File: src/rtl/sprite_draw_ctrl.sv
// Raster-sweep draw sequencer: on start it captures a box origin and image source,
// then walks the box one pixel per clock, producing coordinates, a plot strobe and an image address.
module sprite_draw_ctrl #(
    parameter int SPR_W = 40,
    parameter int SPR_H = 40,
    parameter int SCR_W = 160,
    parameter int SCR_H = 120
) (
    input  logic        clk,
    input  logic        reset,
    input  logic        start,
    input  logic        fullScreen,
    input  logic [7:0]  xOrigin,
    input  logic [6:0]  yOrigin,
    input  logic [4:0]  memSelIn,
    input  logic        blackIn,
    output logic        busy,
    output logic        done,
    output logic        plot,
    output logic [7:0]  x,
    output logic [6:0]  y,
    output logic [14:0] addr,
    output logic [4:0]  memorySel,
    output logic        black
);

    localparam logic [7:0] SPR_W_BOX = 8'(SPR_W);
    localparam logic [6:0] SPR_H_BOX = 7'(SPR_H);
    localparam logic [7:0] SCR_W_BOX = 8'(SCR_W);
    localparam logic [6:0] SCR_H_BOX = 7'(SCR_H);
    localparam logic [8:0] SCR_W_LIM = 9'(SCR_W);
    localparam logic [7:0] SCR_H_LIM = 8'(SCR_H);

    typedef enum logic [1:0] {
        IDLE = 2'd0,
        LOAD = 2'd1,
        DRAW = 2'd2,
        DONE = 2'd3
    } state_t;

    state_t      state_r;
    logic [7:0]  ox_r;
    logic [6:0]  oy_r;
    logic        full_r;
    logic [7:0]  cx_r;
    logic [6:0]  cy_r;
    logic        plot_r;

    logic [7:0]  box_w_s;
    logic [6:0]  box_h_s;
    logic        last_col_s;
    logic        last_row_s;
    logic [7:0]  next_cx_s;
    logic [6:0]  next_cy_s;
    logic [8:0]  x_sum_s;
    logic [7:0]  y_sum_s;

    // Sums are one bit wider than the ports so an origin+offset overflow clips instead of wrapping.
    function automatic logic on_screen(input logic [8:0] xs, input logic [7:0] ys);
        return (xs < SCR_W_LIM) && (ys < SCR_H_LIM);
    endfunction

    // Box size, raster-order step, and the screen position of the next pixel.
    always_comb begin
        box_w_s    = SPR_W_BOX;
        box_h_s    = SPR_H_BOX;
        next_cx_s  = 8'd0;
        next_cy_s  = 7'd0;
        if (full_r) begin
            box_w_s = SCR_W_BOX;
            box_h_s = SCR_H_BOX;
        end else begin
            box_w_s = SPR_W_BOX;
            box_h_s = SPR_H_BOX;
        end
        last_col_s = (cx_r == (box_w_s - 8'd1));
        last_row_s = (cy_r == (box_h_s - 7'd1));
        if (state_r == LOAD) begin
            next_cx_s = 8'd0;
            next_cy_s = 7'd0;
        end else if (last_col_s) begin
            next_cx_s = 8'd0;
            next_cy_s = cy_r + 7'd1;
        end else begin
            next_cx_s = cx_r + 8'd1;
            next_cy_s = cy_r;
        end
        x_sum_s = {1'b0, ox_r} + {1'b0, next_cx_s};
        y_sum_s = {1'b0, oy_r} + {1'b0, next_cy_s};
    end

    // Sequencer state, captured draw parameters and registered pixel outputs.
    always_ff @(posedge clk) begin
        if (reset) begin
            state_r   <= IDLE;
            ox_r      <= 8'd0;
            oy_r      <= 7'd0;
            full_r    <= 1'b0;
            cx_r      <= 8'd0;
            cy_r      <= 7'd0;
            plot_r    <= 1'b0;
            busy      <= 1'b0;
            done      <= 1'b0;
            x         <= 8'd0;
            y         <= 7'd0;
            addr      <= 15'd0;
            memorySel <= 5'd0;
            black     <= 1'b0;
        end else begin
            case (state_r)
                IDLE: begin
                    done <= 1'b0;
                    if (start) begin
                        ox_r      <= fullScreen ? 8'd0 : xOrigin;
                        oy_r      <= fullScreen ? 7'd0 : yOrigin;
                        full_r    <= fullScreen;
                        memorySel <= memSelIn;
                        black     <= blackIn;
                        busy      <= 1'b1;
                        state_r   <= LOAD;
                    end else begin
                        state_r   <= IDLE;
                    end
                end
                LOAD: begin
                    cx_r    <= next_cx_s;
                    cy_r    <= next_cy_s;
                    x       <= x_sum_s[7:0];
                    y       <= y_sum_s[6:0];
                    addr    <= 15'd0;
                    plot_r  <= on_screen(x_sum_s, y_sum_s);
                    state_r <= DRAW;
                end
                DRAW: begin
                    if (last_col_s && last_row_s) begin
                        plot_r  <= 1'b0;
                        busy    <= 1'b0;
                        done    <= 1'b1;
                        state_r <= DONE;
                    end else begin
                        // Clipped pixels still advance the address so image rows stay aligned.
                        cx_r    <= next_cx_s;
                        cy_r    <= next_cy_s;
                        x       <= x_sum_s[7:0];
                        y       <= y_sum_s[6:0];
                        addr    <= addr + 15'd1;
                        plot_r  <= on_screen(x_sum_s, y_sum_s);
                        state_r <= DRAW;
                    end
                end
                DONE: begin
                    done    <= 1'b0;
                    state_r <= IDLE;
                end
                default: begin
                    plot_r  <= 1'b0;
                    busy    <= 1'b0;
                    done    <= 1'b0;
                    state_r <= IDLE;
                end
            endcase
        end
    end

    // Reset suppresses the pixel strobe in the same cycle it is asserted.
    assign plot = plot_r & ~reset;

endmodule

File: config.mk
export PLATFORM = asap7
export DESIGN_NAME = sprite_draw_ctrl
export DESIGN_NICKNAME = d
export VERILOG_FILES = /design/src/rtl/sprite_draw_ctrl.sv
export SDC_FILE = /design/constraint.sdc
export NUM_CORES = 1
export LEC_CHECK = 0
export BUFFER_PORTS_ARGS = -buffer_cell BUFx2_ASAP7_75t_R
export CAP_MARGIN = 20
export CORE_MARGIN = 2
export CORE_UTILIZATION = 40
export CORNER = TC
export CTS_BUF_LIST = BUFx4_ASAP7_75t_R
export CTS_CLUSTER_DIAMETER = 40
export DETAILED_ROUTE_END_ITERATION = 12
export GPL_ROUTABILITY_DRIVEN = 0
export PLACE_DENSITY = 0.65
export SLEW_MARGIN = 20
export SYNTH_ARGS = -nofsm -noshare
export SYNTH_HDL_FRONTEND = slang
export SYNTH_SLANG_ARGS = --single-unit
File: constraint.sdc
# times in ps, capacitances in fF
create_clock -name clk -period 1138 [get_ports clk]
set_input_delay 170.7 -clock clk [delete_from_list [all_inputs] [get_ports clk]]
set_output_delay 170.7 -clock clk [all_outputs]
set_load 1 [all_outputs]
# Word level (Yosys, flattened, before mapping)
# Index checks and enable logic that the tools add are counted.
# word_totals
rom_bits	0
mem_bits_rw	0
mem_count	0
latchBits	0
word_cells	72
out_inout_bits	39
regBits	72
# classes
mul	0
n_shift	0
div	0
order_cmp	2
mux	28
bitwise	2
add_sub_neg	7
reduce_logical	11
n_eq_ne	8
# ops
op	count
8-bit two-way mux	6
7-bit two-way mux	6
8-bit case mux with 2 select lines	2
15-bit case mux with 2 select lines	1
7-bit case mux with 2 select lines	2
15-bit by 1-bit adder with 15-bit output (second input constant)	1
15-bit two-way mux	1
8-bit by 8-bit adder with 9-bit output	1
9-bit by 8-bit less-than comparator with 1-bit output (second input constant)	1
7-bit by 7-bit adder with 8-bit output	1
8-bit by 1-bit adder with 8-bit output (second input constant)	1
8-bit == test	1
8-bit by 7-bit less-than comparator with 1-bit output (second input constant)	1
2-bit case mux with 4 select lines	1
8-bit by 1-bit subtractor with 8-bit output (second input constant)	1
7-bit by 1-bit adder with 7-bit output (second input constant)	1
7-bit == test	1
7-bit by 1-bit subtractor with 7-bit output (second input constant)	1
1-bit two-way mux	6
2-bit inequality test (second input constant)	3
1-bit case mux with 2 select lines	3
2-bit AND reduction	3
2-bit nonzero test	3
2-bit == test (second input constant)	2
other kinds (7)	8

# Longest topological paths before layout
# Gate-level depths: netlist of run 1.
# depth
ltp_word	10
ltp_mapped	15
depth_no_buf	14

# Worst setup path before layout of run 1
# No wires, ideal clock.
# synth_timing
path_type	register to register
start	register state_r[0]
end	register plot_r
t_arrival_ps	469.9
stages_incl_launch_ff	15
synth_period_minus_slack_ps	490.3
t_required_ps	1117.6
path_slack_ps	647.7
path_cell_list	DFFHQNx1 INVx1 NAND2x1 BUFx2 NAND2x1 FAx1 INVx1 MAJx2 MAJx2 MAJx2 MAJx2 XOR2x2 AND2x2 MAJx2 AO32x1
# synth_between
elab_chain_cells	7
elab_cells_between_ends	12
cone_classes	add/sub (2); order compare (2); eq/ne (2); mux (4); reduce/logical (2)
# synth_lines
item	line	text
start, declared	41	state_t state_r;
start signal, assigned	95	state_r <= IDLE;
start signal, assigned	120	state_r <= LOAD;
start signal, assigned	122	state_r <= IDLE;
2-bit by 1-bit == test with 1-bit output	78, 110	
8-bit two-way mux or 7-bit two-way mux (tied branches)	78	if (state_r == LOAD) begin
8-bit by 8-bit adder with 9-bit output or 7-bit by 7-bit adder with 8-bit output (tied branches)	88, 89	
9-bit by 8-bit less-than comparator with 1-bit output or 8-bit by 7-bit less-than comparator with 1-bit output (tied branches)	60	return (xs < SCR_W_LIM) && (ys < SCR_H_LIM);
1-bit logical AND	60	
1-bit two-way mux	135	if (last_col_s && last_row_s) begin
1-bit case mux with 2 select lines	110	case (state_r)
end signal, assigned	131	plot_r <= on_screen(x_sum_s, y_sum_s);
end signal, assigned	147	plot_r <= on_screen(x_sum_s, y_sum_s);
end, declared	47	logic plot_r;
# Parallel ways exist; a longest one is shown, timed or not.
# A chain may end at the register's enable or synchronous reset.

# Worst setup path after layout of run 1
# layout_timing
start	register cx_r[0]
end	register plot_r
# layout_between
elab_chain_cells	8
elab_cells_between_ends	14
cone_classes	add/sub (3); order compare (2); eq/ne (1); mux (6); reduce/logical (2)
# layout_lines
item	line	text
start, declared	45	logic [7:0] cx_r;
start signal, assigned	126	cx_r <= next_cx_s;
start signal, assigned	142	cx_r <= next_cx_s;
8-bit by 1-bit adder with 8-bit output or 8-bit == test (tied branches)	85, 76	
8-bit two-way mux or 7-bit two-way mux (tied branches)	81	end else if (last_col_s) begin
8-bit two-way mux or 7-bit two-way mux (tied branches)	78	
8-bit by 8-bit adder with 9-bit output or 7-bit by 7-bit adder with 8-bit output (tied branches)	88, 89	
9-bit by 8-bit less-than comparator with 1-bit output or 8-bit by 7-bit less-than comparator with 1-bit output (tied branches)	60	
1-bit logical AND	60	
1-bit two-way mux	135	
1-bit case mux with 2 select lines *	110	
# Every way passes the cells marked *; elsewhere a longest branch is shown, timed or not.

==> flow_metrics.tcl, run 1 <==
set metrics [dict create \
    cp-end-kind "flip-flop" \
    whs_ps 67.5 \
    final.setup.tns_ps 0 \
    internal-power_uw 121 \
    htreeDepth 3 \
    power_density_nw_per_um2 2570 \
    synthCells 492 \
    period_needed_ps 553 \
    clockBufferDepth 2 \
    cts_buffers 9 \
    die_h_um 16.4 \
    start_kind "flip-flop" \
    ctsHoldBuffers 0 \
    slowest_delay_ps 82 \
    clock_power_share_pct 25.5 \
    synthArstFlopShare_pct 0 \
    period_share_pct 48.6 \
    viasPerCell 6.70 \
    max_cap_viol_count 0 \
    core_area_sq_um 150 \
    crit_arrival_ps 613 \
    min_to "addr[6]" \
    r2r_cells 14 \
    grt_pass1_wl_mm 1.94 \
    r2r_end "plot_r" \
    ant_nets 0 \
    synth_cell_types 34 \
    ys_ff_latch 72 \
    clock_latency_ps 64 \
    io_pins 64 \
    hold_start "addr[5]" \
    numPortBuffers 63 \
    ys.warnings.count 1 \
    p_switching_uw 53.5 \
    ys_top_cells_by_area "DFFHQNx1 (34%), OA211x2 (7.2%), XNOR2x2 (5.8%), AND3x1 (5.3%), NAND2x1 (5.0%)" \
    drc 0 \
    hpwl_um 927 \
    cts-root-buf "BUFx4" \
    cts_tree "done" \
    synth.avg_cell_area_sq_um 0.124 \
    dr.pass1.iters 4 \
    cp_cell_sequence "OR3x1, AOI211x1, AO21x1, AND3x1, NAND2x1, FAx1, INVx1, OR4x1, AO31x2, MAJx2, MAJx2, XNOR2x2, OR3x1, AO32x1" \
    die_width_um 16.4 \
    num_vias 4272 \
    place_ws_ps 594 \
    antennaDiodeCount 0 \
    clkSlewWorstSetupHoldPaths_ps 24 \
    r2r_start "cx_r[0]" \
    start_util_pct 40.9 \
    synthesis.nets 520 \
    drive_above_1_share_pct 42.0 \
    grt_overflow 0 \
    outcome "completed" \
    critPathLaunch "cx_r[0]" \
    ff2ff_setup_slack_ps 585 \
    fin_area_sq_um 68.1 \
    critPathKind "flip-flop to flip-flop" \
    clock_skew_ps 3.95 \
    rsz0062_at_grt "no" \
    row_count 45 \
    max_freq_ghz 1.81 \
    cts_sinks 72 \
    final_net_count 571 \
    yosysSeqAreaShare_pct 34.3 \
    postCtsSetupRepairBufs 0 \
    wl_per_cell_um 1.91 \
    place_area_sq_um 66.7 \
    dieArea_sq_um 268 \
    cp_slowest_cell "AOI211x1" \
    yosysTopAreaCellShare_pct 34.3 \
    ctsResizeCount 0 \
    power_frac_comb_pct 24.7 \
    grt_max_degree 38 \
    grtUsageTotal_pct 5.57 \
    syn_to_final_growth_pct 11.3 \
    fin_ws_ps 585 \
    crit_fanout 15 \
    slew_headroom_pct 46.8 \
    drtIter0Drc 104 \
    hold_violations 0 \
    setup_viol 0 \
    seqPwrFrac_pct 49.8 \
    finalMaxSlewViolations 0 \
    dominantRegCellSynth "DFFHQNx1" \
    wl_mm 1.22 \
    syn-cell-area_sq_um 61.2 \
    hold_class "flip-flop to flip-flop" \
    p_leak_uw 0.0621 \
    worstPathRequired_ps 1198 \
    tightest_slew_ps 170 \
    first_global_vias 3907 \
    yosys.area.top_type "DFFHQNx1" \
    vdd_drop_max_uv 588 \
    holdPathStages 2 \
    final_util_pct 45.5 \
    switching_share_pct 30.6 \
]
-- layer usage --
layer / global-route usage (%) / vias up / routed length (um)
M4: 2.17 / 31 / 116
M7: 0 / - / 0
M3: 9.64 / 205 / 512
M6: 0 / 0 / 0
M1: - / 1750 / -
M5: 1.58 / 0 / 30
M2: 13.9 / 2286 / 563
-- worst max path at each step --
| stage | end |
|---|---|
| 2_1_floorplan | plot_r |
| 3_3_place_gp | plot_r |
| 3_5_place_dp | plot_r |
| 4_1_cts | plot_r |
| 5_1_grt | plot_r |
| 6_report | plot_r |
-- cell type report --
cell class	count	area [sq um]
clock buffers	10	1.02
well taps	90	2.62
inverters	69	3.02
multi-input cells	326	35.3
fillers	784	81.5
repair buffers	65	4.77
flip-flops and latches	72	21.0
clock inverters	6	0.423
-- worst max-delay path, delay by kind of cell, from the launching register on --
| family | cells | cell delay (ps) |
|---|---|---|
| buf+inv | 1 | 19 |
| flops | 1 | 78 |
| xor+xnor | 1 | 28 |
| simple gates | 5 | 164 |
| fa+ha+maj | 3 | 86 |
| compound gates | 4 | 169 |
-- flip-flops by register name (all words and copies together), names as in the netlist --
register,flops
addr,15
black,1
busy,1
cx_r,8
cy_r,7
done,1
full_r,1
memorySel,5
ox_r,8
oy_r,7
plot_r,1
state_r,2
x,8
y,7
-- cell usage after synthesis (4+ instances only) --
master    number
DFFHQNx1      72
INVx1         69
OA211x2       38
AND3x1        37
NAND2x1       35
NOR2x1        29
OA21x2        27
BUFx2         23
XNOR2x2       22
OR2x2         19
OR3x1         19
AND2x2        18
MAJx2         13
AO21x1        11
AOI21x1        8
OR4x1          7
AND4x1         6
OAI21x1        5
XOR2x2         5
AOI211x1       4
-- cell usage in the layout (no fill, tap or decap), types with 8 or more instances in the layout --
cell type   n
INVx1      69
AOI21x1     8
BUFx2      63
BUFx4      10
OR3x1      19
NOR2x1     29
AND3x1     37
DFFHQNx1   72
OA21x2     27
AND2x2     18
AO21x1     11
NAND2x1    35
XNOR2x2    22
OA211x2    38
OR2x2      19
MAJx2      13
-- power groups by stage --
| stage | Combinational [uW] | Sequential (uW) | Clock, uW |
|---|---|---|---|
| 3_5_place_dp | 43.5 | 90.2 | 0 |
| 3_3_place_gp | 43.3 | 90.2 | 0 |
| 5_1_grt | 45.7 | 87.5 | 48.2 |
| 2_1_floorplan | 37.6 | 89.0 | 0 |
| 4_1_cts | 43.7 | 87.1 | 45.4 |
| 6_report | 43.3 | 87.1 | 44.6 |
-- per-stage QoR --
step | total power [uW] | std cells
after detailed placement | 134 | 622
after global routing | 181 | 638
after floorplan | 127 | 492
after CTS | 176 | 638
final | 175 | 638
after global placement | 134 | 622
-- kinds of logic (layout without fill, tap and decap cells) --
group	count (synthesis)	in the layout	synth area share, %
buffers and inverters	94	150	8.05
AO/OA/AOI/OAI	105	105	20.1
XOR/XNOR	28	28	7.36
adder cells (fa/ha/maj)	16	16	3.79
AND/OR/NAND/NOR	177	177	26.4
flip-flops	72	72	34.3
Note: power is estimated with default switching activity, not from simulation.
==> run 2: changes to the inputs <==
PLACE_DENSITY = 0.67   (was 0.65)
clock period = 470 ps   (was 1138 ps; I/O delays follow)
==> run 2 against run 1 <==
  * Sequential share of layout area fell by 0.99 points
  * Highest routed layer unchanged
  * Final cell count rose by 3.4%
  * Hold slack got worse by 39 ps
  * Register-to-register slack got worse by 580 ps
  * Critical endpoint unchanged
==> flow_metrics.tcl, run 2 (synthesized netlist as in run 1, its figures left out) <==
set metrics [dict create \
    outcome "completed" \
    p_leak_uw 0.0663 \
    top_register "addr" \
    worstPathRequired_ps 530 \
    final_net_count 593 \
    dr.pass1.iters 3 \
    cts-root-buf "BUFx4" \
    slew_headroom_pct 65.7 \
    m3_length_um 538 \
    ctsHoldBuffers 0 \
    clkSlewWorstSetupHoldPaths_ps 25 \
    layout_commonest_cell "DFFHQNx1" \
    grt_pass1_wl_mm 1.98 \
    drive_above_1_share_pct 44.9 \
    htreeDepth 3 \
    grtUsageTotal_pct 5.73 \
    start_kind "flip-flop" \
    ant_nets 0 \
    path_buf_inv 1 \
    cts_tree "done" \
    clockBufferDepth 2 \
    largest_register_ffs 15 \
    rsz0062_at_grt "yes" \
    wl_m2_um 543 \
    critPathKind "flip-flop to flip-flop" \
    setup_viol 0 \
    die_h_um 16.4 \
    finalMaxSlewViolations 0 \
    die_width_um 16.4 \
    cp_slowest_cell "DFFHQNx1" \
    crit_fanout 3 \
    hpwl_um 970 \
    m4_length_um 133 \
    max_freq_ghz 2.15 \
    power_uw 435 \
    grt_overflow 0 \
    drtIter0Drc 124 \
    cts_buffers 9 \
    first_global_vias 3975 \
    final_util_pct 47.1 \
    viasPerCell 6.70 \
    crit_arrival_ps 525 \
    clock_latency_ps 65 \
    grt_max_degree 38 \
    cp-end-kind "flip-flop" \
    period_share_pct 99.1 \
    power_density_nw_per_um2 6180 \
    drc 0 \
    cp_top_family "simple AND/OR/NAND/NOR gates" \
    syn_to_final_growth_pct 15.0 \
    wl_mm 1.25 \
    r2r_start "cx_r[4]" \
    cts_sinks 72 \
    slowest_delay_ps 59 \
    critPathLaunch "cx_r[4]" \
    final_cell_mix "DFFHQNx1 (72), INVx1 (68), BUFx2 (63), OA211x2 (38), AND3x1 (36)" \
    hold_violations 0 \
    max_cap_viol_count 0 \
    row_count 45 \
    hold_class "input port to flip-flop" \
    period_needed_ps 466 \
    wl_per_cell_um 1.90 \
    start_util_pct 40.9 \
    io_pins 64 \
    core_area_sq_um 150 \
    vdd_drop_max_uv 1490 \
    num_vias 4422 \
    dieArea_sq_um 268 \
    tightest_slew_ps 110 \
    antennaDiodeCount 0 \
    numPortBuffers 63 \
    cp_cell_sequence "OR4x1, AO211x2, OR3x1, AO21x1, FAx1, INVx1, OR4x1, AO31x2, MAJx2, MAJx2, XNOR2x2, OR3x1, AO32x1" \
    clock_skew_ps 4.21 \
    fillers 758 \
    hold_start "reset" \
]
[run 2: worst paths after layout]
check                to  slack [ps]  depth (start not counted)
min reg2reg    addr[12]          69                          2
max reg2reg      plot_r           4                         13
min          state_r[0]          29                          2
max              plot_r           4                         13
[run 2: final cells by class]
cell class | count | area (sq um) | area share, %
clock buffers | 9 | 0.919 | 1.30
clock inverters | 7 | 0.583 | 0.829
well taps | 90 | 2.62 | 3.73
inverters | 69 | 3.03 | 4.31
repair buffers | 87 | 6.81 | 9.67
flip-flops and latches | 72 | 21.0 | 29.8
multi-input cells | 326 | 35.4 | 50.3
[run 2: report_power, final]
part / switching [uW] / internal (uW)
clock network: 71.0 / 41.2
registers: 8.27 / 199
logic: 58.0 / 57.3
total: 137 / 298
[run 2: stage by stage]
step / instance area (sq um) / TNS [ps] / instances / setup slack [ps] / hold WS (ps)
4_1_cts: 70.2 / 0 / 658 / 1.25 / 27.4
2_1_floorplan: 61.4 / -0.753 / 492 / -0.753 / 66.8
5_1_grt: 70.4 / -7.28 / 660 / -7.28 / 25.9
6_report: 70.4 / 0 / 660 / 4.15 / 29.0
3_5_place_dp: 68.6 / 0 / 642 / 3.25 / 70.1
3_3_place_gp: 68.6 / 0 / 642 / 10.9 / 69.0
[run 2: timing repair]
item | 4_1_cts | 5_1_grt
gates resized for setup | 1 | 2
setup endpoints to repair | 1 | 1
setup buffers | 0 | 2
endpoints found under the hold margin | 0 | 0
pin swaps | 0 | 2
[run 2: metal layers]
layer	up-vias	global-route usage, %	part of all wire, %
M7	-	0	0
M6	0	0	0
M5	0	2.05	3.0
M4	35	1.97	11
M3	247	10.2	43
M2	2345	13.9	43
M1	1795	-	-
